--- src/rtl/line_rasterizer.sv ---
// Bresenham line rasterizer feeding the rasterizer-to-framebuffer-writer FIFO, one pixel per cycle.
// Optional screen clipping is enabled by defining LINE_RASTERIZER_CLIP_EN.
module line_rasterizer #(
  parameter int X_W               = 11,
  parameter int Y_W               = 10,
  parameter int LINE_LEN          = 9,
  parameter int COL_LEN           = 10,
  parameter int SCREEN_W          = 640,
  parameter int SCREEN_H          = 480,
  parameter int RAST_FBW_FIFO_LEN = 96
) (
  input  logic                         PLB_clk,
  input  logic                         reset_n,
  input  logic                         cmd_valid,
  output logic                         cmd_ready,
  input  logic                         cmd_flush,
  input  logic [X_W-1:0]               cmd_x0,
  input  logic [X_W-1:0]               cmd_x1,
  input  logic [Y_W-1:0]               cmd_y0,
  input  logic [Y_W-1:0]               cmd_y1,
  input  logic [31:0]                  cmd_color,
  input  logic                         fifo_full,
  output logic                         fifo_wr_en,
  output logic [0:RAST_FBW_FIFO_LEN-1] fifo_data,
  output logic                         busy,
  output logic [31:0]                  pix_count
);

  localparam int CW = ((X_W > Y_W) ? X_W : Y_W) + 2;

  // Visible area must fit the word fields and the word layout is fixed at 96 bits.
  if (SCREEN_W > (1 << COL_LEN) || SCREEN_H > (1 << LINE_LEN) || RAST_FBW_FIFO_LEN != 96)
  begin : g_bad_cfg
    $error("line_rasterizer: unsupported parameter combination");
  end

  typedef enum logic [1:0] {IDLE, SETUP, DRAW, FLUSH} state_t;

  state_t                state;
  logic [X_W-1:0]        x0_q, x1_q, x_q;
  logic [Y_W-1:0]        y0_q, y1_q, y_q;
  logic [31:0]           color_q;
  logic signed [CW-1:0]  dx_q, dy_q, err_q;
  logic                  sx_neg, sy_neg;

  logic signed [CW-1:0]  dx_raw, dy_raw, dx_abs, dy_neg, err_next;
  logic signed [CW:0]    e2;
  logic                  step_x, step_y, at_end, visible, pix_wr, advance;

  assign dx_raw = $signed(CW'(x1_q)) - $signed(CW'(x0_q));
  assign dy_raw = $signed(CW'(y1_q)) - $signed(CW'(y0_q));
  assign dx_abs = dx_raw[CW-1] ? -dx_raw : dx_raw;
  assign dy_neg = dy_raw[CW-1] ? dy_raw : -dy_raw;

  // Both error tests look at the pre-update err; both corrections may land together.
  assign e2       = {err_q, 1'b0};
  assign step_x   = (e2 >= dy_q);
  assign step_y   = (e2 <= dx_q);
  assign err_next = err_q + (step_x ? dy_q : '0) + (step_y ? dx_q : '0);
  assign at_end   = (x_q == x1_q) && (y_q == y1_q);

`ifdef LINE_RASTERIZER_CLIP_EN
  assign visible = (x_q < X_W'(SCREEN_W)) && (y_q < Y_W'(SCREEN_H));
`else
  assign visible = 1'b1;
`endif

  // Off-screen pixels are skipped without waiting for FIFO space.
  assign pix_wr  = (state == DRAW) && visible && !fifo_full;
  assign advance = (state == DRAW) && (pix_wr || !visible);

  // NOTE: state registers use non-blocking assignments so every flop samples pre-edge values.
  always_ff @(posedge PLB_clk or negedge reset_n) begin
    if (!reset_n) begin
      state     <= IDLE;
      x0_q      <= '0;
      x1_q      <= '0;
      y0_q      <= '0;
      y1_q      <= '0;
      x_q       <= '0;
      y_q       <= '0;
      color_q   <= '0;
      dx_q      <= '0;
      dy_q      <= '0;
      err_q     <= '0;
      sx_neg    <= 1'b0;
      sy_neg    <= 1'b0;
      pix_count <= '0;
    end else begin
      if (pix_wr) pix_count <= pix_count + 32'd1;
      case (state)
        IDLE: begin
          if (cmd_valid) begin
            if (cmd_flush) begin
              state <= FLUSH;
            end else begin
              x0_q    <= cmd_x0;
              x1_q    <= cmd_x1;
              y0_q    <= cmd_y0;
              y1_q    <= cmd_y1;
              color_q <= cmd_color;
              state   <= SETUP;
            end
          end
        end
        SETUP: begin
          dx_q   <= dx_abs;
          dy_q   <= dy_neg;
          err_q  <= dx_abs + dy_neg;
          sx_neg <= (x0_q >= x1_q);
          sy_neg <= (y0_q >= y1_q);
          x_q    <= x0_q;
          y_q    <= y0_q;
          state  <= DRAW;
        end
        DRAW: begin
          if (advance) begin
            if (at_end) begin
              state <= IDLE;
            end else begin
              err_q <= err_next;
              if (step_x) x_q <= sx_neg ? x_q - 1'b1 : x_q + 1'b1;
              if (step_y) y_q <= sy_neg ? y_q - 1'b1 : y_q + 1'b1;
            end
          end
        end
        FLUSH: begin
          if (!fifo_full) state <= IDLE;
        end
        default: state <= IDLE;
      endcase
    end
  end

  // NOTE: every output gets a default first so no path through the case can infer a latch.
  always_comb begin
    cmd_ready  = (state == IDLE);
    busy       = (state != IDLE);
    fifo_wr_en = 1'b0;
    fifo_data  = '0;
    case (state)
      DRAW: begin
        fifo_wr_en = pix_wr;
        fifo_data  = {16'(y_q[LINE_LEN-1:0]), 16'(x_q[COL_LEN-1:0]), color_q, 32'h0};
      end
      FLUSH: begin
        fifo_wr_en = !fifo_full;
        fifo_data  = '1;
      end
      default: ;
    endcase
  end

endmodule

--- config.mk ---
export PLATFORM = ihp-sg13g2
export DESIGN_NAME = line_rasterizer
export DESIGN_NICKNAME = d
export VERILOG_FILES = /design/src/rtl/line_rasterizer.sv
export SDC_FILE = /design/constraint.sdc
export NUM_CORES = 1
export LEC_CHECK = 0
export BUFFER_PORTS_ARGS = -buffer_cell sg13g2_buf_2
export CAP_MARGIN = 20
export CORE_MARGIN = 20
export CORE_UTILIZATION = 43
export DETAILED_ROUTE_END_ITERATION = 8
export GPL_ROUTABILITY_DRIVEN = 0
export GPL_TIMING_DRIVEN = 0
export PLACE_DENSITY_LB_ADDON = 0.3
export SETUP_SLACK_MARGIN = 0.5
export SYNTH_ARGS = -nofsm -noshare
export SYNTH_HDL_FRONTEND = slang
export SYNTH_SLANG_ARGS = --single-unit
--- constraint.sdc ---
create_clock -name PLB_clk -period 2.85 [get_ports PLB_clk]
set_input_delay 0.285 -clock PLB_clk [delete_from_list [all_inputs] [get_ports PLB_clk]]
set_output_delay 0.285 -clock PLB_clk [all_outputs]
set_load 0.005 [all_outputs]
; Word-level counts from Yosys, hierarchy flattened
; Cells that the tools add are included.
[op_classes]
add_sub_neg = 12
multipliers = 0
n_div = 0
order_cmp = 4
n_eq_ne = 12
shift = 0
n_mux = 25
bitwise_logic = 1
reduce_logical = 12
[ops]
columns = op, count
row1 = $pmux W96 S2, 1
row2 = $mux W13, 6
row3 = $mux W11, 4
row4 = $mux W10, 4
row5 = $add A13 B13 Y13, 3
row6 = $add A32 B1 Y32 const B, 1
row7 = $pmux W13 S2, 1
row8 = $pmux W11 S2, 1
row9 = $pmux W10 S2, 1
row10 = $ge A14 B13 Y1, 1
row11 = $le A14 B13 Y1, 1
row12 = $ne A2 B2 Y1 const B, 7
row13 = $neg A11 Y13, 1
row14 = $neg A12 Y13, 1
row15 = $reduce_and A4 Y1, 3
row16 = $sub A11 B11 Y12, 1
row17 = $add A11 B1 Y11 const B, 1
row18 = $eq A11 B11 Y1, 1
row19 = $ge A11 B11 Y1, 1
row20 = $sub A10 B10 Y11, 1
row21 = $sub A11 B1 Y11 const B, 1
row22 = $add A10 B1 Y10 const B, 1
row23 = $eq A10 B10 Y1, 1
row24 = $ge A10 B10 Y1, 1
row25 = other kinds (12), 21
[totals]
register_bits = 170
latchBits = 0
mem_bits_rw = 0
mem_bits_ro = 0
input_bits = 79
output_inout_bits = 131
wordCells = 80
n_memories = 0

; Depth between registers and ports, before layout
; Gate-level depths: netlist of the first run.
[depth]
word_depth = 7
ltp_mapped = 23
depth_no_buf = 17

; Least setup slack after synthesis of the first run
; OpenSTA, ideal clock, no wires.
[synth_timing]
path_kind = reg2reg
startpoint = reg err_q[2]
endpoint = reg err_q[12]
setup_time_ns = 0.117
arrival_ns = 2.743
required_time_ns = 2.733
path_slack_ns = -0.010
stages_incl_launch_ff = 22
n_path_buf = 4
synth_period_minus_slack_ns = 2.860
cell_sequence = dfrbpq_1 > buf_4 > nor2b_1 > or4_1 > or4_1 > a221oi_1 > buf_4 > or2_1 > buf_2 > nand2_1 > xnor2_1 > xor2_1 > a22oi_1 > or4_1 > buf_4 > a221oi_1 > nor3_2 > nor4_1 > o21ai_1 > a21o_1 > a221oi_1 > a21o_1
[synth_between]
elab_chain_len = 7
elab_cells_between_ends = 9
cone_classes = 2 x add/sub / 2 x order compare / 5 x mux
[synth_lines]
columns = item, line_no
row1 = from (decl), 43  ; logic signed [CW-1:0] dx_q, dy_q, err_q;
row2 = from (signal assigned), 109  ; err_q <= dx_abs + dy_neg;
row3 = from (signal assigned), 121  ; err_q <= err_next;
row4 = $ge A14 B13 Y1, 57  ; assign step_x = (e2 >= dy_q);
row5 = $mux W13, 59  ; assign err_next = err_q + (step_x ? dy_q : '0) + (step_y ? dx_q : '0);
row6 = $add A13 B13 Y13, 59
row7 = $add A13 B13 Y13 (*), 59
row8 = $mux W13 (*), 118  ; if (at_end) begin
row9 = $mux W13 (*), 117  ; if (advance) begin
row10 = $pmux W13 S2 (*), 91  ; case (state)
; Mark *: on every way between the ends. The rest lies on a longest branch, timed or not. The select of a mux whose other input is x is not followed.
; A chain may end at the register's enable or synchronous reset.

; Worst setup path after layout of the first run
; Ends and elaborated chain as after synthesis.

==> out/qor.tcl, run 1 <==
set qor(io-pin-count) 210
set qor(starting_density_of_the_core_pct) 43.65
set qor(yosys.area.top_type_share_pct) 36.95
set qor(area_delta_synth_final_pct) 29.33
set qor(grt.metal2_usage_pct) 26.06
set qor(nets_in_the_synthesized_netlist) 1622
set qor(height_of_the_die_um) 266.2
set qor(port_buffers) 209
set qor(drtIter0Drc) 769
set qor(row_count) 59
set qor(busiest_layer) {Metal2}
set qor(ys_seq_area_share_pct) 36.95
set qor(layout_commonest_cell) {sg13g2_buf_1}
set qor(timing.critical_path.fanout_max) 8
set qor(grt_overflow) 0
set qor(post_synth_num_cell_types) 38
set qor(vias) 12950
set qor(commonest_cells_after_routing_fill_and_taps_aside) {sg13g2_buf_1 (370), sg13g2_buf_2 (277), sg13g2_o21ai_1 (182)}
set qor(worstHoldPathType) {in -> reg}
set qor(design.die.area_um2) 70890
set qor(number_of_inserted_diodes) 0
set qor(post_layout_nonfiller_instances) 2119
set qor(routed_via_count_divided_by_cell_count) 6.109
set qor(final-max-slew-violation-count) 0
set qor(cts_made_buffers) 49
set qor(gr-usage-metal3_pct) 16.28
set qor(clock_slew_at_the_register_clock_pins_of_the_worst_setup_and_hold_paths_ns) 0.03
set qor(synth_largest_area_cell) {sg13g2_dfrbpq_1}
set qor(route.detailed.drc) 0
set qor(grt_antenna_before_repair) 0
set qor(firstDrtPassIters) 4
set qor(clockBufferDepth) 3
set qor(grt_start_max_net_pins) 17
set qor(worst_path_arrival_time_ns) 3.53
set qor(violated_checks) {fanout limit, setup timing}
set qor(number_of_nets_with_antenna_violations_after_detailed_routing) 0
set qor(yosys_warnings) 1
set qor(syn_area_per_cell_um2) 14.26
set qor(core_area_um2) 50420
set qor(period_needed_ns) 3.257
set qor(cap_viol_max_count) 0
set qor(clockRootBuffer) {sg13g2_buf_8}
set qor(layout_cell_share_with_drive_strength_beyond_1_pct) 20.86
set qor(dpl.hpwl_mm) 44.16
set qor(drt_wl_total_mm) 58.49
set qor(grt_setup_unrepaired) {yes}
set qor(tapCellCount) 0
set qor(worst-endpoint-required_ns) 3.12
set qor(grt_use_total_pct) 10.41
set qor(grt_use_metal4_pct) 0.3124
set qor(run_status) {complete, but fails checks}
set qor(cts.sinks) 166
set qor(post_synth_main_area_contributors) {sg13g2_dfrbpq_1 (37%), sg13g2_mux2_1 (8.0%), sg13g2_o21ai_1 (7.5%)}
set qor(grt_pass1_wl_mm) 85.77
set qor(die_w_um) 266.2
set qor(placement.setup.worst_slack_ns) -0.7473
set qor(worstSetupEndpointType) {register}
set qor(fanout_violations) 1
set qor(netlist_area_um2) 22010
set qor(synth_seq_cells) 166
set qor(worstSetupPathType) {reg -> reg}
set qor(final.hold.worst_slack_ns) 0.09467
set qor(timing.setup.tns_ns) -1.855
set qor(clock_latency_reported_for_the_late_side_of_the_worst_skew_pair_ns) 0.39
set qor(setup_violations) 9
set qor(critPathLaunchType) {register}
set qor(syn-instance-count) 1543
set qor(final.period_utilization_pct) 114.3
set qor(wirelength_per_cell_um) 27.60
set qor(max_slew_margin_pct) 83.75
set qor(clock_tree_from_tritoncts) {done}
set qor(final-hold-violation-count) 0
set qor(final_stage_net_count) 2194
set qor(grt_pass1_vias) 12210
set qor(skew_ns) 0.03685
set qor(htree_levels) 5
set qor(placedCellCount) 1845
set qor(fmax_mhz) 307.1
set qor(postLayoutSetupSlackWorst_ns) -0.4067
set qor(timing_worst_slew_pin_value_ns) 0.4075
final timing paths:
check | from | end | slack, ns | cells after the start
worst max-delay path | err_q[2]$_DFFE_PN0P_ | err_q[12]$_DFFE_PN0P_ | -0.41 | 23
worst min-delay path | cmd_color[13] | color_q[13]$_DFFE_PN0P_ | 0.09 | 2
worst max register to register | err_q[2]$_DFFE_PN0P_ | err_q[12]$_DFFE_PN0P_ | -0.41 | 23
worst min register to register | pix_count[22]$_DFFE_PN0P_ | pix_count[22]$_DFFE_PN0P_ | 0.28 | 1
max in group asynchronous | reset_n | color_q[25]$_DFFE_PN0P_ | 1.18 | 7
min in group asynchronous | reset_n | y1_q[7]$_DFFE_PN0P_ | 0.50 | 3
layout make-up:
class                      instances  area, µm²
clock inverter                     6      32.66
timing repair buffer             521       4569
sequential                       166       8145
fill                            2742      21950
multi-input combinational       1080      11920
buffer                           171       1604
clock buffer                      49       1504
inverter                         126      694.9
critical path, stage by stage (launching register included):
cell and delay [ns]:
sg13g2_dfrbpq_1 0.17, sg13g2_buf_4 0.08, sg13g2_buf_4 0.10, sg13g2_nor2b_1 0.08, sg13g2_or4_1 0.18, sg13g2_or4_1 0.21, sg13g2_buf_1 0.09, sg13g2_a221oi_1 0.25
sg13g2_or3_1 0.16, sg13g2_and3_1 0.13, sg13g2_nor3_1 0.05, sg13g2_a22oi_1 0.17, sg13g2_a221oi_1 0.11, sg13g2_or4_1 0.24, sg13g2_buf_8 0.09, sg13g2_a221oi_1 0.18
sg13g2_buf_2 0.15, sg13g2_nor2_2 0.06, sg13g2_nor4_2 0.15, sg13g2_o21ai_1 0.12, sg13g2_buf_1 0.09, sg13g2_a22oi_1 0.09, sg13g2_o21ai_1 0.07, sg13g2_a21o_1 0.13
sequential cells by signal, indices dropped and copies added, names as in the netlist, 11 cells and up:
name,flops
x1_q,11
err_q,13
color_q,32
pix_count,32
dx_q,11
x0_q,11
x_q,11
dy_q,11
per-layer routing:
layer / routed length (µm) / share of wire (%)
Metal2: 30510 / 52
Metal3: 24940 / 43
Metal4: 3040 / 5.2
Metal5: 0 / 0
per-stage QoR:
stage                     instance area (µm²)  util [%]
after floorplan                         22060         -
after global placement                  23960     47.52
after detailed placement                24630     48.86
after CTS                               27630     54.79
after global routing                    28470     56.46
final                                   28470     56.46
kinds of logic (layout without fill, tap and decap cells):
group / after synthesis / after routing / synth area share (%)
DFF: 166 / 166 / 36.95
xor gates and xnor gates: 145 / 145 / 9.563
AOI/OAI and AO/OA: 353 / 353 / 16.01
buffers and inverters: 297 / 873 / 9.827
and+or+nand+nor: 484 / 484 / 19.56
muxes: 98 / 98 / 8.087
Yosys cell counts:
master,n
sg13g2_a21o_1,27
sg13g2_a21oi_1,76
sg13g2_a21oi_2,3
sg13g2_a221oi_1,25
sg13g2_a22oi_1,40
sg13g2_and2_1,24
sg13g2_and3_1,7
sg13g2_and3_2,1
sg13g2_and4_1,1
sg13g2_and4_2,5
sg13g2_buf_1,131
sg13g2_buf_2,17
sg13g2_buf_4,19
sg13g2_buf_8,4
sg13g2_dfrbpq_1,166
sg13g2_inv_1,125
sg13g2_inv_2,1
sg13g2_mux2_1,97
sg13g2_mux2_2,1
sg13g2_nand2_1,104
sg13g2_nand2b_1,44
sg13g2_nand2b_2,1
sg13g2_nand3_1,58
sg13g2_nand3b_1,5
sg13g2_nand4_1,22
sg13g2_nor2_1,86
sg13g2_nor2_2,6
sg13g2_nor2b_1,34
sg13g2_nor2b_2,1
sg13g2_nor3_1,34
sg13g2_nor3_2,2
sg13g2_nor4_1,10
sg13g2_o21ai_1,182
sg13g2_or2_1,21
sg13g2_or3_1,11
sg13g2_or4_1,7
sg13g2_xnor2_1,105
sg13g2_xor2_1,40
what timing repair did:
item	CTS	global route
pin swaps	67	68
hold buffers	0	1
endpoints found under the hold margin	0	1
setup buffers	161	56
endpoints found under the setup margin	40	56
resized for setup	57	91
Power of run 1 is not shown: default switching activity piles up to over one toggle a cycle in this logic, so the estimate is an artifact.
==> run 2, diff against run 1 <==
Settings changed: MAX_ROUTING_LAYER from default to Metal4, SKIP_CTS_REPAIR_TIMING from default to 1.
==> run 2 against run 1 <==
Net effect: the flow still finishes with violations (fanout limit, setup timing); wire length decreased by 3.9%; first-iteration DRC count fell by 7.7%; clock-buffer cell count did not move; maximum frequency is 2.3% lower; critical path depth stayed put; highest routed layer unchanged.
==> out/qor.tcl, run 2 (synthesized netlist as in run 1, its figures left out) <==
set qor(worstHoldPathType) {in -> reg}
set qor(worst-endpoint-required_ns) 3.12
set qor(core_area_um2) 50420
set qor(height_of_the_die_um) 266.2
set qor(wirelength_per_cell_um) 28.08
set qor(placement.setup.worst_slack_ns) -0.7473
set qor(r2r-start) {err_q[3]$_DFFE_PN0P_}
set qor(setup_violations) 6
set qor(busiest_layer) {Metal2}
set qor(wl_metal4_mm) 2.879
set qor(critPathSlowestCell) {sg13g2_or4_1}
set qor(number_of_nets_with_antenna_violations_after_detailed_routing) 0
set qor(fanout_violations) 1
set qor(reg.largest.list) {color_q x32, pix_count x32, err_q x13}
set qor(grt_start_max_net_pins) 17
set qor(clock_latency_reported_for_the_late_side_of_the_worst_skew_pair_ns) 0.39
set qor(timing.critical_path.fanout_max) 7
set qor(dpl.hpwl_mm) 44.16
set qor(cap_viol_max_count) 0
set qor(largest_stage_delay_on_the_critical_path_ns) 0.24
set qor(gr-usage-metal3_pct) 16.01
set qor(starting_density_of_the_core_pct) 43.65
set qor(die_w_um) 266.2
set qor(layout_cell_share_with_drive_strength_beyond_1_pct) 19.83
set qor(io-pin-count) 210
set qor(postLayoutSetupSlackWorst_ns) -0.4817
set qor(worstSetupPathType) {reg -> reg}
set qor(wl_metal3_mm) 24.37
set qor(clock_tree_from_tritoncts) {done}
set qor(route.detailed.drc) 0
set qor(area_delta_synth_final_pct) 25.10
set qor(grt_use_metal4_pct) 0.2879
set qor(period_needed_ns) 3.332
set qor(number_of_inserted_diodes) 0
set qor(grt_antenna_before_repair) 0
set qor(most_prevalent_standard_cell_on_the_critical_path) {sg13g2_or4_1}
set qor(grt_pass1_wl_mm) 81.37
set qor(final-max-slew-violation-count) 0
set qor(row_count) 59
set qor(routed_via_count_divided_by_cell_count) 6.196
set qor(fmax_mhz) 300.1
set qor(drt_wl_total_mm) 56.22
set qor(timing_worst_slew_pin_value_ns) 0.3840
set qor(max_slew_margin_pct) 84.69
set qor(design.die.area_um2) 70890
set qor(final.period_utilization_pct) 116.9
set qor(worstSetupEndpointType) {register}
set qor(grt_pass1_vias) 11660
set qor(tapCellCount) 0
set qor(clockRootBuffer) {sg13g2_buf_8}
set qor(firstDrtPassIters) 5
set qor(final-hold-violation-count) 0
set qor(violated_checks) {fanout limit, setup timing}
set qor(vias) 12400
set qor(critPathLaunchType) {register}
set qor(layout_commonest_cell) {sg13g2_buf_1}
set qor(cp_cell_sequence) {buf_2, nor2b_1, or4_1, or4_1, a221oi_1, buf_4, or2_1, buf_8, nand2_2, xnor2_1, xor2_1, a22oi_1, or4_1, buf_8, a221oi_1, buf_2, nor2_2, nor4_2, o21ai_1, buf_1, a22oi_1, o21ai_1, a21o_1}
set qor(routedLengthmetal2_mm) 28.97
set qor(worst_setup_path_startpoint) {err_q[3]$_DFFE_PN0P_}
set qor(grt.metal2_usage_pct) 24.04
set qor(grt_use_total_pct) 13.65
set qor(clockBufferDepth) 3
set qor(worst_path_arrival_time_ns) 3.61
set qor(clock_slew_at_the_register_clock_pins_of_the_worst_setup_and_hold_paths_ns) 0.03
set qor(grt_setup_unrepaired) {yes}
set qor(fillCellCount) 2825
set qor(htree_levels) 5
set qor(grt_overflow) 0
set qor(commonest_cells_after_routing_fill_and_taps_aside) {sg13g2_buf_1 (288), sg13g2_buf_2 (242), sg13g2_o21ai_1 (182)}
set qor(cts.sinks) 166
set qor(final_stage_net_count) 2077
set qor(final.hold.worst_slack_ns) 0.09506
set qor(cts_made_buffers) 49
set qor(port_buffers) 209
set qor(worst_hold_startpoint) {cmd_y0[0]}
set qor(skew_ns) 0.03908
set qor(drtIter0Drc) 710
set qor(run_status) {complete, but fails checks}
run 2: cell types whose count changed in the layout (fill, tap and decap cells not counted), moves of 4 or more:
cell | before | now
sg13g2_buf_1 | 370 | 288
sg13g2_buf_2 | 277 | 242
sg13g2_dlygate4sd3_1 | 1 | 5
sg13g2_nand2_1 | 92 | 96
sg13g2_nand2_2 | 12 | 8
run 2: critical path: cells and delay by family (launching register included):
| family | cells | cell delay (ns) |
|---|---|---|
| flops | 1 | 0.17 |
| buf+inv | 6 | 0.69 |
| compound gates | 7 | 0.86 |
| simple gates | 8 | 1.15 |
| xor+xnor | 2 | 0.35 |
run 2: layer usage:
layer	share of wire, %	vias to the layer above
Metal3	43	427
Metal2	52	5756
Metal1	-	6221
Metal4	5.1	0
Metal5	0	-
run 2: metrics by stage:
stage / area (µm²) / instances / util (%) / setup TNS (ns)
6_report: 27540 / 2002 / 54.61 / -1.784
4_1_cts: 26170 / 1900 / 51.91 / -4.895
2_1_floorplan: 22060 / 1543 / - / 0
3_5_place_dp: 24630 / 1845 / 48.86 / -4.617
3_3_place_gp: 23960 / 1752 / 47.52 / -1.480
5_1_grt: 27540 / 2002 / 54.61 / -3.348
run 2: path summary, 6_finish.rpt:
path | to | slack [ns] | depth (start not counted)
max | err_q[12]$_DFFE_PN0P_ | -0.48 | 23
min | y0_q[0]$_DFFE_PN0P_ | 0.1 | 2
max reg2reg | err_q[12]$_DFFE_PN0P_ | -0.48 | 23
min reg2reg | pix_count[31]$_DFFE_PN0P_ | 0.27 | 1
max in group asynchronous | color_q[25]$_DFFE_PN0P_ | 1.19 | 7
min in group asynchronous | y1_q[7]$_DFFE_PN0P_ | 0.51 | 3
run 2: final cells by class:
type	count	area, µm²	area share (%)
Buffer	171	1609	5.845
Clock buffer	49	1504	5.463
Sequential cell	166	8141	29.57
Clock inverter	6	32.66	0.1186
Inverter	126	694.9	2.524
Multi-Input combinational cell	1080	11910	43.27
Timing Repair Buffer	404	3640	13.22
Power of run 2 is left out for the same reason.
==> run 3, diff against run 2 <==
Settings changed: CORE_UTILIZATION 43 to 49.
==> run 3 against run 2 <==
Net effect: the run still ends with fanout limit, setup timing unresolved; die area is 10% lower; sequential share of layout area is 0.063 points lower; maximum frequency is 2.5% higher; wire length is 1.8% lower.
==> out/qor.tcl, run 3 (synthesized netlist as in run 1, its figures left out) <==
set qor(run_status) {complete, but fails checks}
set qor(violated_checks) {fanout limit, setup timing}
set qor(skew_ns) 0.01140
set qor(timing_worst_slew_pin_value_ns) 0.3964
set qor(number_of_nets_with_antenna_violations_after_detailed_routing) 0
set qor(port_buffers) 209
set qor(cts_made_buffers) 49
set qor(fmax_mhz) 307.7
set qor(grt_start_max_net_pins) 17
set qor(reg.largest.list) {color_q x32, pix_count x32, err_q x13}
set qor(die_w_um) 251.9
set qor(layout_cell_share_with_drive_strength_beyond_1_pct) 20.06
set qor(starting_density_of_the_core_pct) 50.01
set qor(route.detailed.drc) 0
set qor(layout_commonest_cell) {sg13g2_buf_1}
set qor(grt_pass1_vias) 11620
set qor(max_slew_margin_pct) 84.19
set qor(row_count) 55
set qor(final-max-slew-violation-count) 0
set qor(grt_overflow) 0
set qor(clockRootBuffer) {sg13g2_buf_8}
set qor(tapCellCount) 0
set qor(wl_metal4_mm) 3.287
set qor(final_design_area_no_fill_um2) 27600
set qor(final.period_utilization_pct) 114.0
set qor(clock_tree_from_tritoncts) {done}
set qor(worst-endpoint-required_ns) 3.10
set qor(cts.sinks) 166
set qor(critPathLaunchType) {register}
set qor(worstHoldPathType) {in -> reg}
set qor(clockBufferDepth) 3
set qor(height_of_the_die_um) 251.9
set qor(worstSetupEndpointType) {register}
set qor(firstDrtPassIters) 5
set qor(final-hold-violation-count) 0
set qor(area_delta_synth_final_pct) 25.40
set qor(period_needed_ns) 3.250
set qor(clock_slew_at_the_register_clock_pins_of_the_worst_setup_and_hold_paths_ns) 0.03
set qor(clock_latency_reported_for_the_late_side_of_the_worst_skew_pair_ns) 0.37
set qor(cap_viol_max_count) 0
set qor(grt_pass1_wl_mm) 80.18
set qor(grt_setup_unrepaired) {yes}
set qor(wirelength_per_cell_um) 27.49
set qor(postLayoutSetupSlackWorst_ns) -0.3995
set qor(setup_violations) 8
set qor(routedLengthmetal2_mm) 28.53
set qor(detailed_place.area_um2) 24660
set qor(worst_path_arrival_time_ns) 3.50
set qor(timing.critical_path.fanout_max) 8
set qor(final.hold.worst_slack_ns) 0.1015
set qor(io-pin-count) 210
set qor(vias) 12410
set qor(wl_metal3_mm) 23.42
set qor(design.die.area_um2) 63470
set qor(core_area_um2) 44010
set qor(fanout_violations) 1
set qor(routed_via_count_divided_by_cell_count) 6.176
set qor(grt_use_total_pct) 15.01
set qor(htree_levels) 5
set qor(grt_antenna_before_repair) 0
set qor(commonest_cells_after_routing_fill_and_taps_aside) {sg13g2_buf_1 (294), sg13g2_buf_2 (245), sg13g2_o21ai_1 (182)}
set qor(number_of_inserted_diodes) 0
set qor(dpl.hpwl_mm) 43.14
set qor(final_stage_net_count) 2084
set qor(drt_wl_total_mm) 55.23
set qor(drtIter0Drc) 787
set qor(worstSetupPathType) {reg -> reg}
[run 3: routing by layer]
metal	part of all wire [%]	vias to the layer above	track usage [%]
Metal1	-	6232	-
Metal2	52	5710	26.62
Metal3	42	466	17.18
Metal4	6.0	0	0.6559
Metal5	0	-	-
[run 3: layout make-up]
| cell class | instances | area (µm²) |
|---|---|---|
| fill | 2304 | 16410 |
| multi-input combinational | 1080 | 11910 |
| sequential | 166 | 8143 |
| timing repair buffer | 411 | 3701 |
| buffer | 171 | 1611 |
| clock buffer | 49 | 1504 |
| inverter | 126 | 696.7 |
| clock inverter | 6 | 32.66 |
[run 3: final timing paths]
check                                                  to  slack (ns)  depth (start not counted)                       from
max in group asynchronous             y0_q[8]$_DFFE_PN0P_        1.28                          7                    reset_n
min in group asynchronous             y1_q[6]$_DFFE_PN0P_        0.46                          3                    reset_n
worst max-delay path                err_q[12]$_DFFE_PN0P_       -0.40                         21        dx_q[3]$_DFFE_PN0P_
worst min-delay path                  y0_q[7]$_DFFE_PN0P_        0.10                          2                  cmd_y0[7]
worst max register to register      err_q[12]$_DFFE_PN0P_       -0.40                         21        dx_q[3]$_DFFE_PN0P_
worst min register to register  pix_count[31]$_DFFE_PN0P_        0.27                          1  pix_count[31]$_DFFE_PN0P_
[run 3: worst max-delay path: stages (launching register included)]
cell and delay [ns]:
sg13g2_dfrbpq_1 0.17, sg13g2_buf_2 0.09, sg13g2_buf_8 0.09, sg13g2_nor2b_2 0.10, sg13g2_or4_1 0.24, sg13g2_or4_1 0.20
sg13g2_a221oi_1 0.27, sg13g2_or3_1 0.17, sg13g2_and3_1 0.13, sg13g2_nor3_1 0.05, sg13g2_a22oi_1 0.15, sg13g2_a221oi_1 0.11
sg13g2_or4_1 0.24, sg13g2_buf_8 0.09, sg13g2_a221oi_1 0.18, sg13g2_buf_2 0.15, sg13g2_nor2_2 0.06, sg13g2_nor4_2 0.15
sg13g2_o21ai_1 0.13, sg13g2_a21o_1 0.15, sg13g2_a221oi_1 0.12, sg13g2_a21o_1 0.10
[run 3: stage by stage]
step           setup slack [ns]  std cells  setup TNS [ns]  utilization, %
6_report                -0.3995       2009          -1.902           62.72
3_5_place_dp            -0.7527       1848          -4.216           56.03
4_1_cts                 -0.7407       1903          -4.540           59.52
3_3_place_gp            -0.3143       1752          -1.237           54.44
2_1_floorplan           0.04414       1543               0               -
5_1_grt                 -0.5657       2009          -3.605           62.72
Power of run 3 is left out for the same reason.
